[src/rtl/sha256_msg_schedule.sv]
// SHA-256 message schedule: streams W[0..63] for one 512-bit block from 16 input words.
// Latency: W0 is on w_out right after the edge that samples data_load; one word per cycle after that.
// Backpressure: none. Input words are taken every edge; a data_load while busy only raises load_err.
module sha256_msg_schedule (
  input  logic        clk,
  input  logic        rst_n,
  input  logic        data_load,
  input  logic [31:0] data_prepro,
  output logic [31:0] w_out,
  output logic [5:0]  w_idx,
  output logic        w_valid,
  output logic        busy,
  output logic        done,
  output logic        load_err
);

  typedef enum logic [1:0] {
    IDLE   = 2'd0,
    LOAD   = 2'd1,
    EXPAND = 2'd2
  } state_t;

  state_t      state, state_nxt;
  logic [5:0]  cnt, cnt_nxt;

  // 16-deep window: win[0] = W[t-16], win[15] = W[t-1]
  logic [31:0] win [16];

  logic [31:0] w_exp;
  logic [31:0] w_out_nxt;
  logic [5:0]  w_idx_nxt;
  logic        w_valid_nxt;
  logic        done_nxt;
  logic        load_err_nxt;
  logic        shift_en;
  logic [31:0] shift_dat;

  function automatic logic [31:0] sigma0(input logic [31:0] x);
    sigma0 = {x[6:0], x[31:7]} ^ {x[17:0], x[31:18]} ^ {3'b000, x[31:3]};
  endfunction

  function automatic logic [31:0] sigma1(input logic [31:0] x);
    sigma1 = {x[16:0], x[31:17]} ^ {x[18:0], x[31:19]} ^ {10'd0, x[31:10]};
  endfunction

  // Expansion term built from the window taps t-2, t-7, t-15, t-16; wraps mod 2^32.
  always_comb begin
    w_exp = sigma1(win[14]) + win[9] + sigma0(win[1]) + win[0];
  end

  // Next-state and next-output decode; outputs fall back to their idle values.
  always_comb begin
    state_nxt    = state;
    cnt_nxt      = cnt;
    w_out_nxt    = 32'd0;
    w_idx_nxt    = 6'd0;
    w_valid_nxt  = 1'b0;
    done_nxt     = 1'b0;
    load_err_nxt = 1'b0;
    shift_en     = 1'b0;
    shift_dat    = data_prepro;
    case (state)
      IDLE: begin
        if (data_load) begin
          w_out_nxt   = data_prepro;
          w_idx_nxt   = 6'd0;
          w_valid_nxt = 1'b1;
          shift_en    = 1'b1;
          cnt_nxt     = 6'd1;
          state_nxt   = LOAD;
        end
      end
      LOAD: begin
        w_out_nxt    = data_prepro;
        w_idx_nxt    = cnt;
        w_valid_nxt  = 1'b1;
        shift_en     = 1'b1;
        load_err_nxt = data_load;
        cnt_nxt      = cnt + 6'd1;
        if (cnt == 6'd15) begin
          state_nxt = EXPAND;
        end
      end
      EXPAND: begin
        w_out_nxt    = w_exp;
        w_idx_nxt    = cnt;
        w_valid_nxt  = 1'b1;
        shift_en     = 1'b1;
        shift_dat    = w_exp;
        load_err_nxt = data_load;
        if (cnt == 6'd63) begin
          done_nxt  = 1'b1;
          cnt_nxt   = 6'd0;
          state_nxt = IDLE;
        end else begin
          cnt_nxt = cnt + 6'd1;
        end
      end
      default: begin
        state_nxt = IDLE;
        cnt_nxt   = 6'd0;
      end
    endcase
  end

  // State and word counter registers.
  always_ff @(posedge clk or negedge rst_n) begin
    if (!rst_n) begin
      state <= IDLE;
      cnt   <= 6'd0;
    end else begin
      state <= state_nxt;
      cnt   <= cnt_nxt;
    end
  end

  // Window shift: new word enters at the top, oldest falls off the bottom.
  // Not cleared between blocks since LOAD rewrites all 16 entries.
  always_ff @(posedge clk or negedge rst_n) begin
    if (!rst_n) begin
      for (int i = 0; i < 16; i++) begin
        win[i] <= 32'd0;
      end
    end else if (shift_en) begin
      for (int i = 0; i < 15; i++) begin
        win[i] <= win[i+1];
      end
      win[15] <= shift_dat;
    end
  end

  // Registered outputs; busy mirrors w_valid by construction.
  always_ff @(posedge clk or negedge rst_n) begin
    if (!rst_n) begin
      w_out    <= 32'd0;
      w_idx    <= 6'd0;
      w_valid  <= 1'b0;
      busy     <= 1'b0;
      done     <= 1'b0;
      load_err <= 1'b0;
    end else begin
      w_out    <= w_out_nxt;
      w_idx    <= w_idx_nxt;
      w_valid  <= w_valid_nxt;
      busy     <= w_valid_nxt;
      done     <= done_nxt;
      load_err <= load_err_nxt;
    end
  end

endmodule

[config.mk]
export PLATFORM = asap7
export DESIGN_NAME = sha256_msg_schedule
export DESIGN_NICKNAME = d
export VERILOG_FILES = /design/src/rtl/sha256_msg_schedule.sv
export SDC_FILE = /design/constraint.sdc
export NUM_CORES = 1
export LEC_CHECK = 0
export ABC_CLOCK_PERIOD_IN_PS = 1150
export BUFFER_PORTS_ARGS = -buffer_cell BUFx2_ASAP7_75t_R
export CELL_PAD_IN_SITES_DETAIL_PLACEMENT = 1
export CELL_PAD_IN_SITES_GLOBAL_PLACEMENT = 2
export CORE_ASPECT_RATIO = 0.9
export CORE_MARGIN = 2.5
export CORE_UTILIZATION = 46
export CORNER = WC
export DETAILED_ROUTE_END_ITERATION = 8
export GPL_TIMING_DRIVEN = 1
export PLACE_DENSITY_LB_ADDON = 0.05
export SYNTH_ARGS = -nofsm -noshare
export SYNTH_HDL_FRONTEND = slang
export SYNTH_SLANG_ARGS = --single-unit
[constraint.sdc]
# times in ps, capacitances in fF
create_clock -name clk -period 1150 [get_ports clk]
set_clock_uncertainty 20 [all_clocks]
set_input_delay 57.5 -clock clk [delete_from_list [all_inputs] [get_ports clk]]
set_output_delay 57.5 -clock clk [all_outputs]
set_load 1 [all_outputs]
==> results of run 1 <==
what timing repair did:
item | in CTS | in global routing
endpoints found under the hold margin | 132 | 2
setup buffers | 0 | 0
hold buffers | 94 | 1
endpoints found under the setup margin | 0 | 1
layout by cell type (no fill, tap or decap), types with 11 or more instances in the layout:
master,n
OR3x1,22
XOR2x2,54
INVx1,141
AND3x1,23
OA211x2,18
OA21x2,80
AO32x1,34
BUFx8,11
MAJx2,27
DFFASRHQNx1,561
NOR2x1,16
OR2x2,12
BUFx2,190
XNOR2x2,117
BUFx16f,30
TIEHIx1,561
AND2x2,480
AOI21x1,438
AO21x1,49
NAND2x1,95
FAx1,62
BUFx5,11
per-stage QoR:
step                      setup slack (ps)  hold slack, ps   util  cells  cell area [um^2]
after floorplan                        168            9.25      -   3046               438
after global placement                73.6            61.7  0.499   3240               442
after detailed placement              61.1            62.7  0.499   3240               442
after CTS                             20.8           0.713  0.522   3392               462
after global routing                 0.243            1.87  0.522   3393               462
final                                 27.7            5.72  0.522   3393               462
cells by family after synthesis:
family,share of synthesized area
AO/OA/AOI/OAI,0.183
XOR/XNOR,0.0701
flip-flops,0.514
adder cells (fa/ha/maj),0.0392
AND/OR/NAND/NOR,0.145
buffers and inverters,0.0478
other,0.000106
critical path: cells and delay by family (launching register included):
| kind | cells | cell delay, ps |
|---|---|---|
| adder cells (fa/ha/maj) | 4 | 395 |
| AO/OA/AOI/OAI | 4 | 238 |
| XOR/XNOR | 3 | 179 |
| AND/OR/NAND/NOR | 1 | 22 |
| buffers and inverters | 3 | 120 |
| flip-flops | 1 | 129 |
layer usage:
metal / global-route usage / part of all wire / vias to the layer above
M7: 0 / 0 / -
M6: 0 / 0 / 0
M5: 0.0109 / 0.016 / 0
M4: 0.0128 / 0.069 / 125
M3: 0.180 / 0.51 / 1104
M2: 0.219 / 0.41 / 15000
M1: - / - / 8612
worst max path at each step:
stage                                endpoint  slack, ps                start  cells past startpoint
final                     w_out[23]$_DFF_PN0_         28  win[51]$_DFFE_PN0P_                     15
after global routing      w_out[23]$_DFF_PN0_        0.2  win[51]$_DFFE_PN0P_                     15
after CTS                 w_out[23]$_DFF_PN0_         21  win[51]$_DFFE_PN0P_                     15
after detailed placement  w_out[23]$_DFF_PN0_         61  win[51]$_DFFE_PN0P_                     14
after global placement    win[31]$_DFFE_PN0P_         74  win[51]$_DFFE_PN0P_                     14
after floorplan           w_out[23]$_DFF_PN0_        168  win[58]$_DFFE_PN0P_                     14
area by class of cell:
| class | instances | area (um^2) | area share |
|---|---|---|---|
| clock buffer | 47 | 12.2 | 0.0263 |
| inverter | 142 | 6.25 | 0.0135 |
| tap | 261 | 7.61 | 0.0165 |
| multi-input combinational | 1600 | 181 | 0.392 |
| tie | 561 | 24.5 | 0.0531 |
| sequential | 561 | 213 | 0.460 |
| clock inverter | 11 | 1.56 | 0.00337 |
| timing repair buffer | 210 | 16.5 | 0.0356 |
state kept, by name, indices dropped and copies added, names as in the netlist:
register,count
busy,1
cnt,6
done,1
load_err,1
state,2
w_idx,6
w_out,32
win,512
==> summary.txt, run 1 <==
Synth
  – Top-count cell post-synth: DFFASRHQNx1
  – Ys flop type: DFFASRHQNx1
  – Cells after synthesis: ~2500
  – Commonest cells in the netlist: DFFASRHQNx1, AND2x2, AOI21x1
  – Synth unique cells: 47
  – Cell taking the most area after synthesis: DFFASRHQNx1
  – Synth top area share: 0.514
  – Register area share after synthesis: 0.514
  – Yosys reg bits: between 500 and 600
  – Yosys Warn Count: 1
  – Synthesized area: slightly above 400 um^2
  – Ys async rst share: 1.00
  – Synth Area per Inst: roughly 0.17 um^2
  – Synth area leaders: DFFASRHQNx1, AOI21x1, AND2x2

Timing
  – Sum Neg Setup Slack: 0 ps
  – Max-slew violation count: 21
  – Slew @ Worst Pin: roughly 330 ps
  – Fin crit share: 0.976
  – Minimum clock period: around 1100 ps
  – RSZ-0062 raised after global routing: false
  – Highest clock rate: 0.891 GHz
  – Slew margin rel.: -0.0393
  – Final setup vio count: 0
  – Final Hold Violating Endpoints: 0

Place
  – DP HPWL: about 6500 um
  – Routability Congestion: approximately 0.59
  – Port bufs: 76

Detailed routing
  – Iter 0 DRT Violations: roughly 860
  – Final wirelength: about 9000 um
  – Via-per-instance ratio: around 7.3
  – Vias: between 20000 and 25000
  – WL/cell: about 2.6 um
  – DRT Pass-1 Iters: 4
  – M3 wire len: 4540 um
  – WL M2: 3680 um
  – Post-detailed-route count of antenna-violating nets: 0
  – Drt drc: 0
  – M4 wire len: 622 um

Die
  – Die width: 36.6 um
  – Die height: approximately 33 um
  – Placeable Area: 886 um^2
  – Die area: about 1200 um^2
  – Row count: between 100 and 150
  – Initial Util: 0.467
  – Top Ports: 77

Final layout
  – Share of layout cells above drive strength 1: 0.343
  – Area Overhead vs Synth: 11.8%
  – # fillers: approximately 5500
  – Diodes inserted: 0
  – Final nets: roughly 3200

Worst setup path
  – Kind of critical path: reg -> reg
  – Reg-to-reg endpoint: w_out[23]$_DFF_PN0_
  – Crit end category: register
  – FF-to-FF Start: win[51]$_DFFE_PN0P_
  – Reg2reg setup slack: around 28 ps
  – Slowest-stage cell, CP: FAx1
  – Most used cell, CP: FAx1
  – Crit-path cells: XOR2x2 > XNOR2x2 > FAx1 > INVx1 > FAx1 > INVx1 > FAx1 > MAJx2 > AO211x2 > NAND2x1 > AO221x2 > OA22x2 > XOR2x1 > AO32x1 > BUFx2
  – Startpoint Class: register
  – CP max FO: 9
  – Worst EP required: between 1000 and 1500 ps
  – Cells on worst reg2reg path: 15
  – Slowest stage delay, CP: 155 ps
  – CP arrival: about 1200 ps

CTS
  – CTS clk-pin slew, worst paths: 27 ps
  – CTS tree: built
  – CTS Buf Count: 34
  – CTS root buf: BUFx8
  – Htree depth: 2
  – Sink Count: about 560
  – CTS max path bufs: 3
  – Clk Latency, worst-skew pair: 135 ps

Global route
  – GR Util All Layers: 0.0870
  – Vias in the first global route: 23100
  – GRT overflow: 0
  – First-pass GRT wire length: 13700 um
  – Largest net degree at the start of global routing: 89

Job
  – Max Cap Viol: 0

Hold path
  – HP Class: in -> reg
  – Hold Path Depth: 4
  – Hold Crit Start: data_prepro[0]
  – Worst Hold Endpoint: w_out[0]$_DFF_PN0_

Outcome
  – Status: finished with violations
  – Failing checks: slew limit
Power of run 1 is not shown: default switching activity piles up to over one toggle a cycle in this logic, so the estimate is an artifact.
==> inputs of run 2 (changes only) <==
CELL_PAD_IN_SITES_DETAIL_PLACEMENT = 0   (was 1)
CELL_PAD_IN_SITES_GLOBAL_PLACEMENT = 1   (was 2)
CORE_UTILIZATION = 53   (was 46)
==> run 2 against run 1 <==
Net effect: the run now ends clean; global-route usage grew 0.42 points; critical path depth did not move; sequential share of layout area down 0.14 points; utilization up 8.1 points; critical path type unchanged.
==> summary.txt, run 2 (same netlist as run 1, synthesis figures left out) <==
Outcome
  – Status: finished, final reports clean

Worst setup path
  – Crit-path cells: XOR2x2 > XNOR2x2 > FAx1 > INVx1 > FAx1 > INVx1 > FAx1 > MAJx2 > AO211x2 > NAND2x1 > AO221x2 > OA22x2 > XOR2x1 > AO32x1 > BUFx2
  – Cells on worst reg2reg path: 15
  – Reg-to-reg endpoint: w_out[23]$_DFF_PN0_
  – Startpoint Class: register
  – Worst EP required: between 1000 and 1500 ps
  – Reg2reg setup slack: 11 ps
  – FF-to-FF Start: win[51]$_DFFE_PN0P_
  – CP arrival: approximately 1300 ps
  – Slowest-stage cell, CP: FAx1
  – Crit end category: register
  – Slowest stage delay, CP: approximately 170 ps
  – Most used cell, CP: FAx1
  – Kind of critical path: reg -> reg
  – CP max FO: 9

Timing
  – Slew margin rel.: 0.0878
  – Minimum clock period: roughly 1100 ps
  – Highest clock rate: just under 0.9 GHz
  – Slew @ Worst Pin: 292 ps
  – Sum Neg Setup Slack: 0 ps
  – Final Hold Violating Endpoints: 0
  – Final setup vio count: 0
  – Fin crit share: 0.991
  – RSZ-0062 raised after global routing: false
  – Final WS setup: ~11 ps
  – Max-slew violation count: 0

Place
  – Routability Congestion: between 0.6 and 0.7
  – DP HPWL: roughly 6000 um
  – Pre-CTS setup slack: slightly below 70 ps
  – Placed cell count: between 3000 and 4000
  – Port bufs: 76

Final layout
  – Max reg flops: 512
  – Share of layout cells above drive strength 1: 0.350
  – Final cell count without fillers: around 3400
  – Area Overhead vs Synth: 12.1%
  – Final nets: 3237
  – Diodes inserted: 0
  – Final Core Density: 0.603
  – Most frequent cells in the layout: DFFASRHQNx1, TIEHIx1, AND2x2
  – Biggest register: win
  – Largest regs: win (512), w_out (32)

CTS
  – CTS clk-pin slew, worst paths: about 25 ps
  – Htree depth: 1
  – Setup bufs post-CTS: 0
  – CTS Buf Count: 31
  – Sink Count: 561
  – Clk Latency, worst-skew pair: 157 ps
  – CTS max path bufs: 3
  – CTS tree: built
  – CTS root buf: BUFx8

Global route
  – Largest net degree at the start of global routing: 82
  – GR Util All Layers: 0.0912
  – GRT overflow: 0
  – First-pass GRT wire length: approximately 13000 um
  – Vias in the first global route: approximately 22000

Detailed routing
  – Vias: 25000
  – Via-per-instance ratio: about 7.3
  – Drt drc: 0
  – WL/cell: approximately 2.5 um
  – Final wirelength: 8410 um
  – Iter 0 DRT Violations: roughly 780
  – DRT Pass-1 Iters: 4
  – Post-detailed-route count of antenna-violating nets: 0

Hold path
  – Worst Hold Endpoint: w_out[1]$_DFF_PN0_
  – HP Class: in -> reg
  – Hold Path Depth: 6
  – Hold Crit Start: data_prepro[1]

Die
  – Initial Util: 0.538
  – Row count: 97
  – Die height: 31.5 um
  – Die width: approximately 34 um
  – Top Ports: just under 80
  – Placeable Area: just under 800 um^2
  – Die area: 1090 um^2

Job
  – Max Cap Viol: 0
[run 2: cell count changes in the layout (fill, tap and decap cells not counted), sizes merged]
cell  before  now
INV      151  153
BUF      257  288
[run 2: through the flow]
step | hold slack [ps] | cell area (um^2)
6_report | 9.22 | 464
5_1_grt | 1.05 | 464
4_1_cts | 0.287 | 464
3_5_place_dp | 62.6 | 441
3_3_place_gp | 61.4 | 441
2_1_floorplan | 9.25 | 438
[run 2: area by class of cell]
class	count	area, um^2
Fill cell	3920	306
Clock buffer	45	11.7
Inverter	142	6.25
Tie cell	561	24.5
Clock inverter	13	1.66
Multi-Input combinational cell	1600	181
Tap cell	243	7.09
Timing Repair Buffer	243	18.8
Sequential cell	561	213
[run 2: how the worst max path moves through the flow]
stage / start / endpoint / slack [ps] / depth (start not counted)
3_3_place_gp: win[51]$_DFFE_PN0P_ / win[31]$_DFFE_PN0P_ / 69 / 14
3_5_place_dp: win[51]$_DFFE_PN0P_ / w_out[23]$_DFF_PN0_ / 70 / 14
4_1_cts: win[51]$_DFFE_PN0P_ / w_out[23]$_DFF_PN0_ / 30 / 15
6_report: win[51]$_DFFE_PN0P_ / w_out[23]$_DFF_PN0_ / 11 / 15
2_1_floorplan: win[58]$_DFFE_PN0P_ / w_out[23]$_DFF_PN0_ / 168 / 14
5_1_grt: win[51]$_DFFE_PN0P_ / w_out[23]$_DFF_PN0_ / 3 / 15
[run 2: routing by layer]
metal,share of wire,wire length [um],global-route usage,up-vias
M6,0,0,0,0
M3,0.50,4180,0.184,1378
M4,0.092,775,0.0180,139
M2,0.39,3280,0.232,14800
M5,0.021,174,0.0124,0
M1,-,-,-,8683
M7,0,0,0,-
[run 2: critical path, delay by kind of cell, from the launching register on]
family,cells,cell delay [ps]
flip-flops,1,129
AND/OR/NAND/NOR,1,21
AO/OA/AOI/OAI,4,235
buffers and inverters,3,129
adder cells (fa/ha/maj),4,405
XOR/XNOR,3,179
[run 2: timing repair]
| action | in CTS | in global routing |
|---|---|---|
| hold endpoints to repair | 136 | 0 |
| setup endpoints to repair | 0 | 0 |
| hold buffers | 130 | 0 |
Power of run 2 is left out for the same reason.
==> inputs of run 3 (changes only) <==
CORE_UTILIZATION = 54   (was 53)
CTS_BUF_LIST = BUFx2_ASAP7_75t_R   (was not set)
RECOVER_POWER = 100   (was not set)
==> run 3 against run 2 <==
Net effect: the run now ends with slew limit unresolved; count of clock-buffer cells in the layout increased by 100; global-route usage increased by 0.61 points; worst setup slack improved by 18 ps; critical path depth decreased by 8; die area decreased by 1.6%; non-clock buffer count increased by 74; cell area increased by 0.52%; sequential share of layout area decreased by 0.24 points; wire length increased by 2.9%; maximum frequency increased by 1.6%; largest cell class unchanged.
==> summary.txt, run 3 (same netlist as run 1, synthesis figures left out) <==
Final layout
  – Area Overhead vs Synth: 12.7%
  – Sequential cell area: 213 um^2
  – Largest regs: win (512), w_out (32)
  – Biggest register: win
  – Most frequent cells in the layout: DFFASRHQNx1, TIEHIx1, AND2x2
  – Multi-input logic area: approximately 180 um^2
  – # fillers: between 3000 and 4000
  – Max reg flops: ~510
  – Final nets: 3377
  – Share of layout cells above drive strength 1: 0.384
  – Diodes inserted: 0

CTS
  – Clk Latency, worst-skew pair: between 150 and 200 ps
  – CTS max path bufs: 3
  – CTS tree: built
  – CTS clk-pin slew, worst paths: roughly 36 ps
  – # hold bufs at CTS: 196
  – CTS Buf Count: between 90 and 100
  – Htree depth: 3
  – Setup bufs post-CTS: 0
  – Sink Count: 561
  – CTS root buf: BUFx2

Timing
  – Sum Neg Setup Slack: 0 ps
  – Fin crit share: 0.975
  – Hold WS: 28.8 ps
  – Final Hold Violating Endpoints: 0
  – RSZ-0062 raised after global routing: false
  – Highest clock rate: just under 0.9 GHz
  – Max-slew violation count: between 900 and 1000
  – Slew @ Worst Pin: 592 ps
  – Final setup vio count: 0
  – Minimum clock period: around 1100 ps
  – Slew margin rel.: -0.851

Die
  – Die width: around 34 um
  – Initial Util: 0.548
  – Die height: 31.3 um
  – Placeable Area: 754 um^2
  – Die area: 1070 um^2
  – Top Ports: 77
  – Row count: 96

Job
  – Max Cap Viol: 0

Detailed routing
  – Post-detailed-route count of antenna-violating nets: 0
  – DRT Pass-1 Iters: 4
  – WL/cell: between 2 and 2.5 um
  – Vias: ~26000
  – Final wirelength: 8650 um
  – Via-per-instance ratio: between 7 and 8
  – Drt drc: 0
  – Iter 0 DRT Violations: just under 700

Place
  – DP HPWL: 6080 um
  – Routability Congestion: 0.607
  – Port bufs: 76

Global route
  – GRT overflow: 0
  – First-pass GRT wire length: roughly 13000 um
  – Largest net degree at the start of global routing: just over 80
  – Vias in the first global route: around 23000
  – GR Util All Layers: 0.0973

Worst setup path
  – Worst EP required: 1276 ps
  – Kind of critical path: reg -> reg
  – CP max FO: just under 80
  – Startpoint Class: register
  – Crit end category: register
  – CP arrival: about 1200 ps

Outcome
  – Failing checks: slew limit
  – Status: finished with violations

Hold path
  – HP Class: in -> reg
## run 3: cell count changes in the layout (fill, tap and decap cells not counted), moves of 8 or more
cell / change
BUFx16f: -28
BUFx2: +233
BUFx5: -10
INVx2: +8
BUFx8: -11
## run 3: final timing paths
check	endpoint	from	depth (start not counted)	slack (ps)
max in group asynchronous	win[322]$_DFFE_PN0P_	rst_n	9	194
worst min-delay path	w_out[22]$_DFF_PN0_	data_prepro[22]	8	29
min in group asynchronous	win[8]$_DFFE_PN0P_	rst_n	7	82
worst max register to register	win[228]$_DFFE_PN0P_	state[1]$_DFFE_PN0P_	7	29
worst max-delay path	win[228]$_DFFE_PN0P_	state[1]$_DFFE_PN0P_	7	29
worst min register to register	win[352]$_DFFE_PN0P_	win[352]$_DFFE_PN0P_	1	60
## run 3: area by class of cell
class | count | area share
Sequential cell | 561 | 0.456
Multi-Input combinational cell | 1600 | 0.388
Tie cell | 561 | 0.0526
Timing Repair Buffer | 317 | 0.0499
Clock buffer | 145 | 0.0227
Tap cell | 241 | 0.0151
Inverter | 142 | 0.0134
Clock inverter | 12 | 0.00172
## run 3: metal layers
metal  track usage  vias to the layer above  wire length [um]
M7               0                        -                 0
M6               0                        0                 2
M5          0.0202                        4               232
M4          0.0234                      240               955
M3           0.193                     1693              4260
M2           0.241                    15000              3200
M1               -                     8990                 -
## run 3: per-stage QoR
stage          utilization  cell area [um^2]  cells  setup slack (ps)
2_1_floorplan            -               438   3046               168
3_3_place_gp         0.584               441   3219              96.5
3_5_place_dp         0.584               441   3219              89.5
4_1_cts              0.619               467   3572              53.1
5_1_grt              0.618               466   3579              10.8
6_report             0.618               466   3579              28.9
## run 3: critical path, stage by stage, from the launching register on
cell         delay [ps]
DFFASRHQNx1         162
INVx1                40
BUFx2                95
NAND2x1              52
AND2x2               78
BUFx2               191
BUFx3               251
OA21x2               90
Power of run 3 is left out for the same reason.
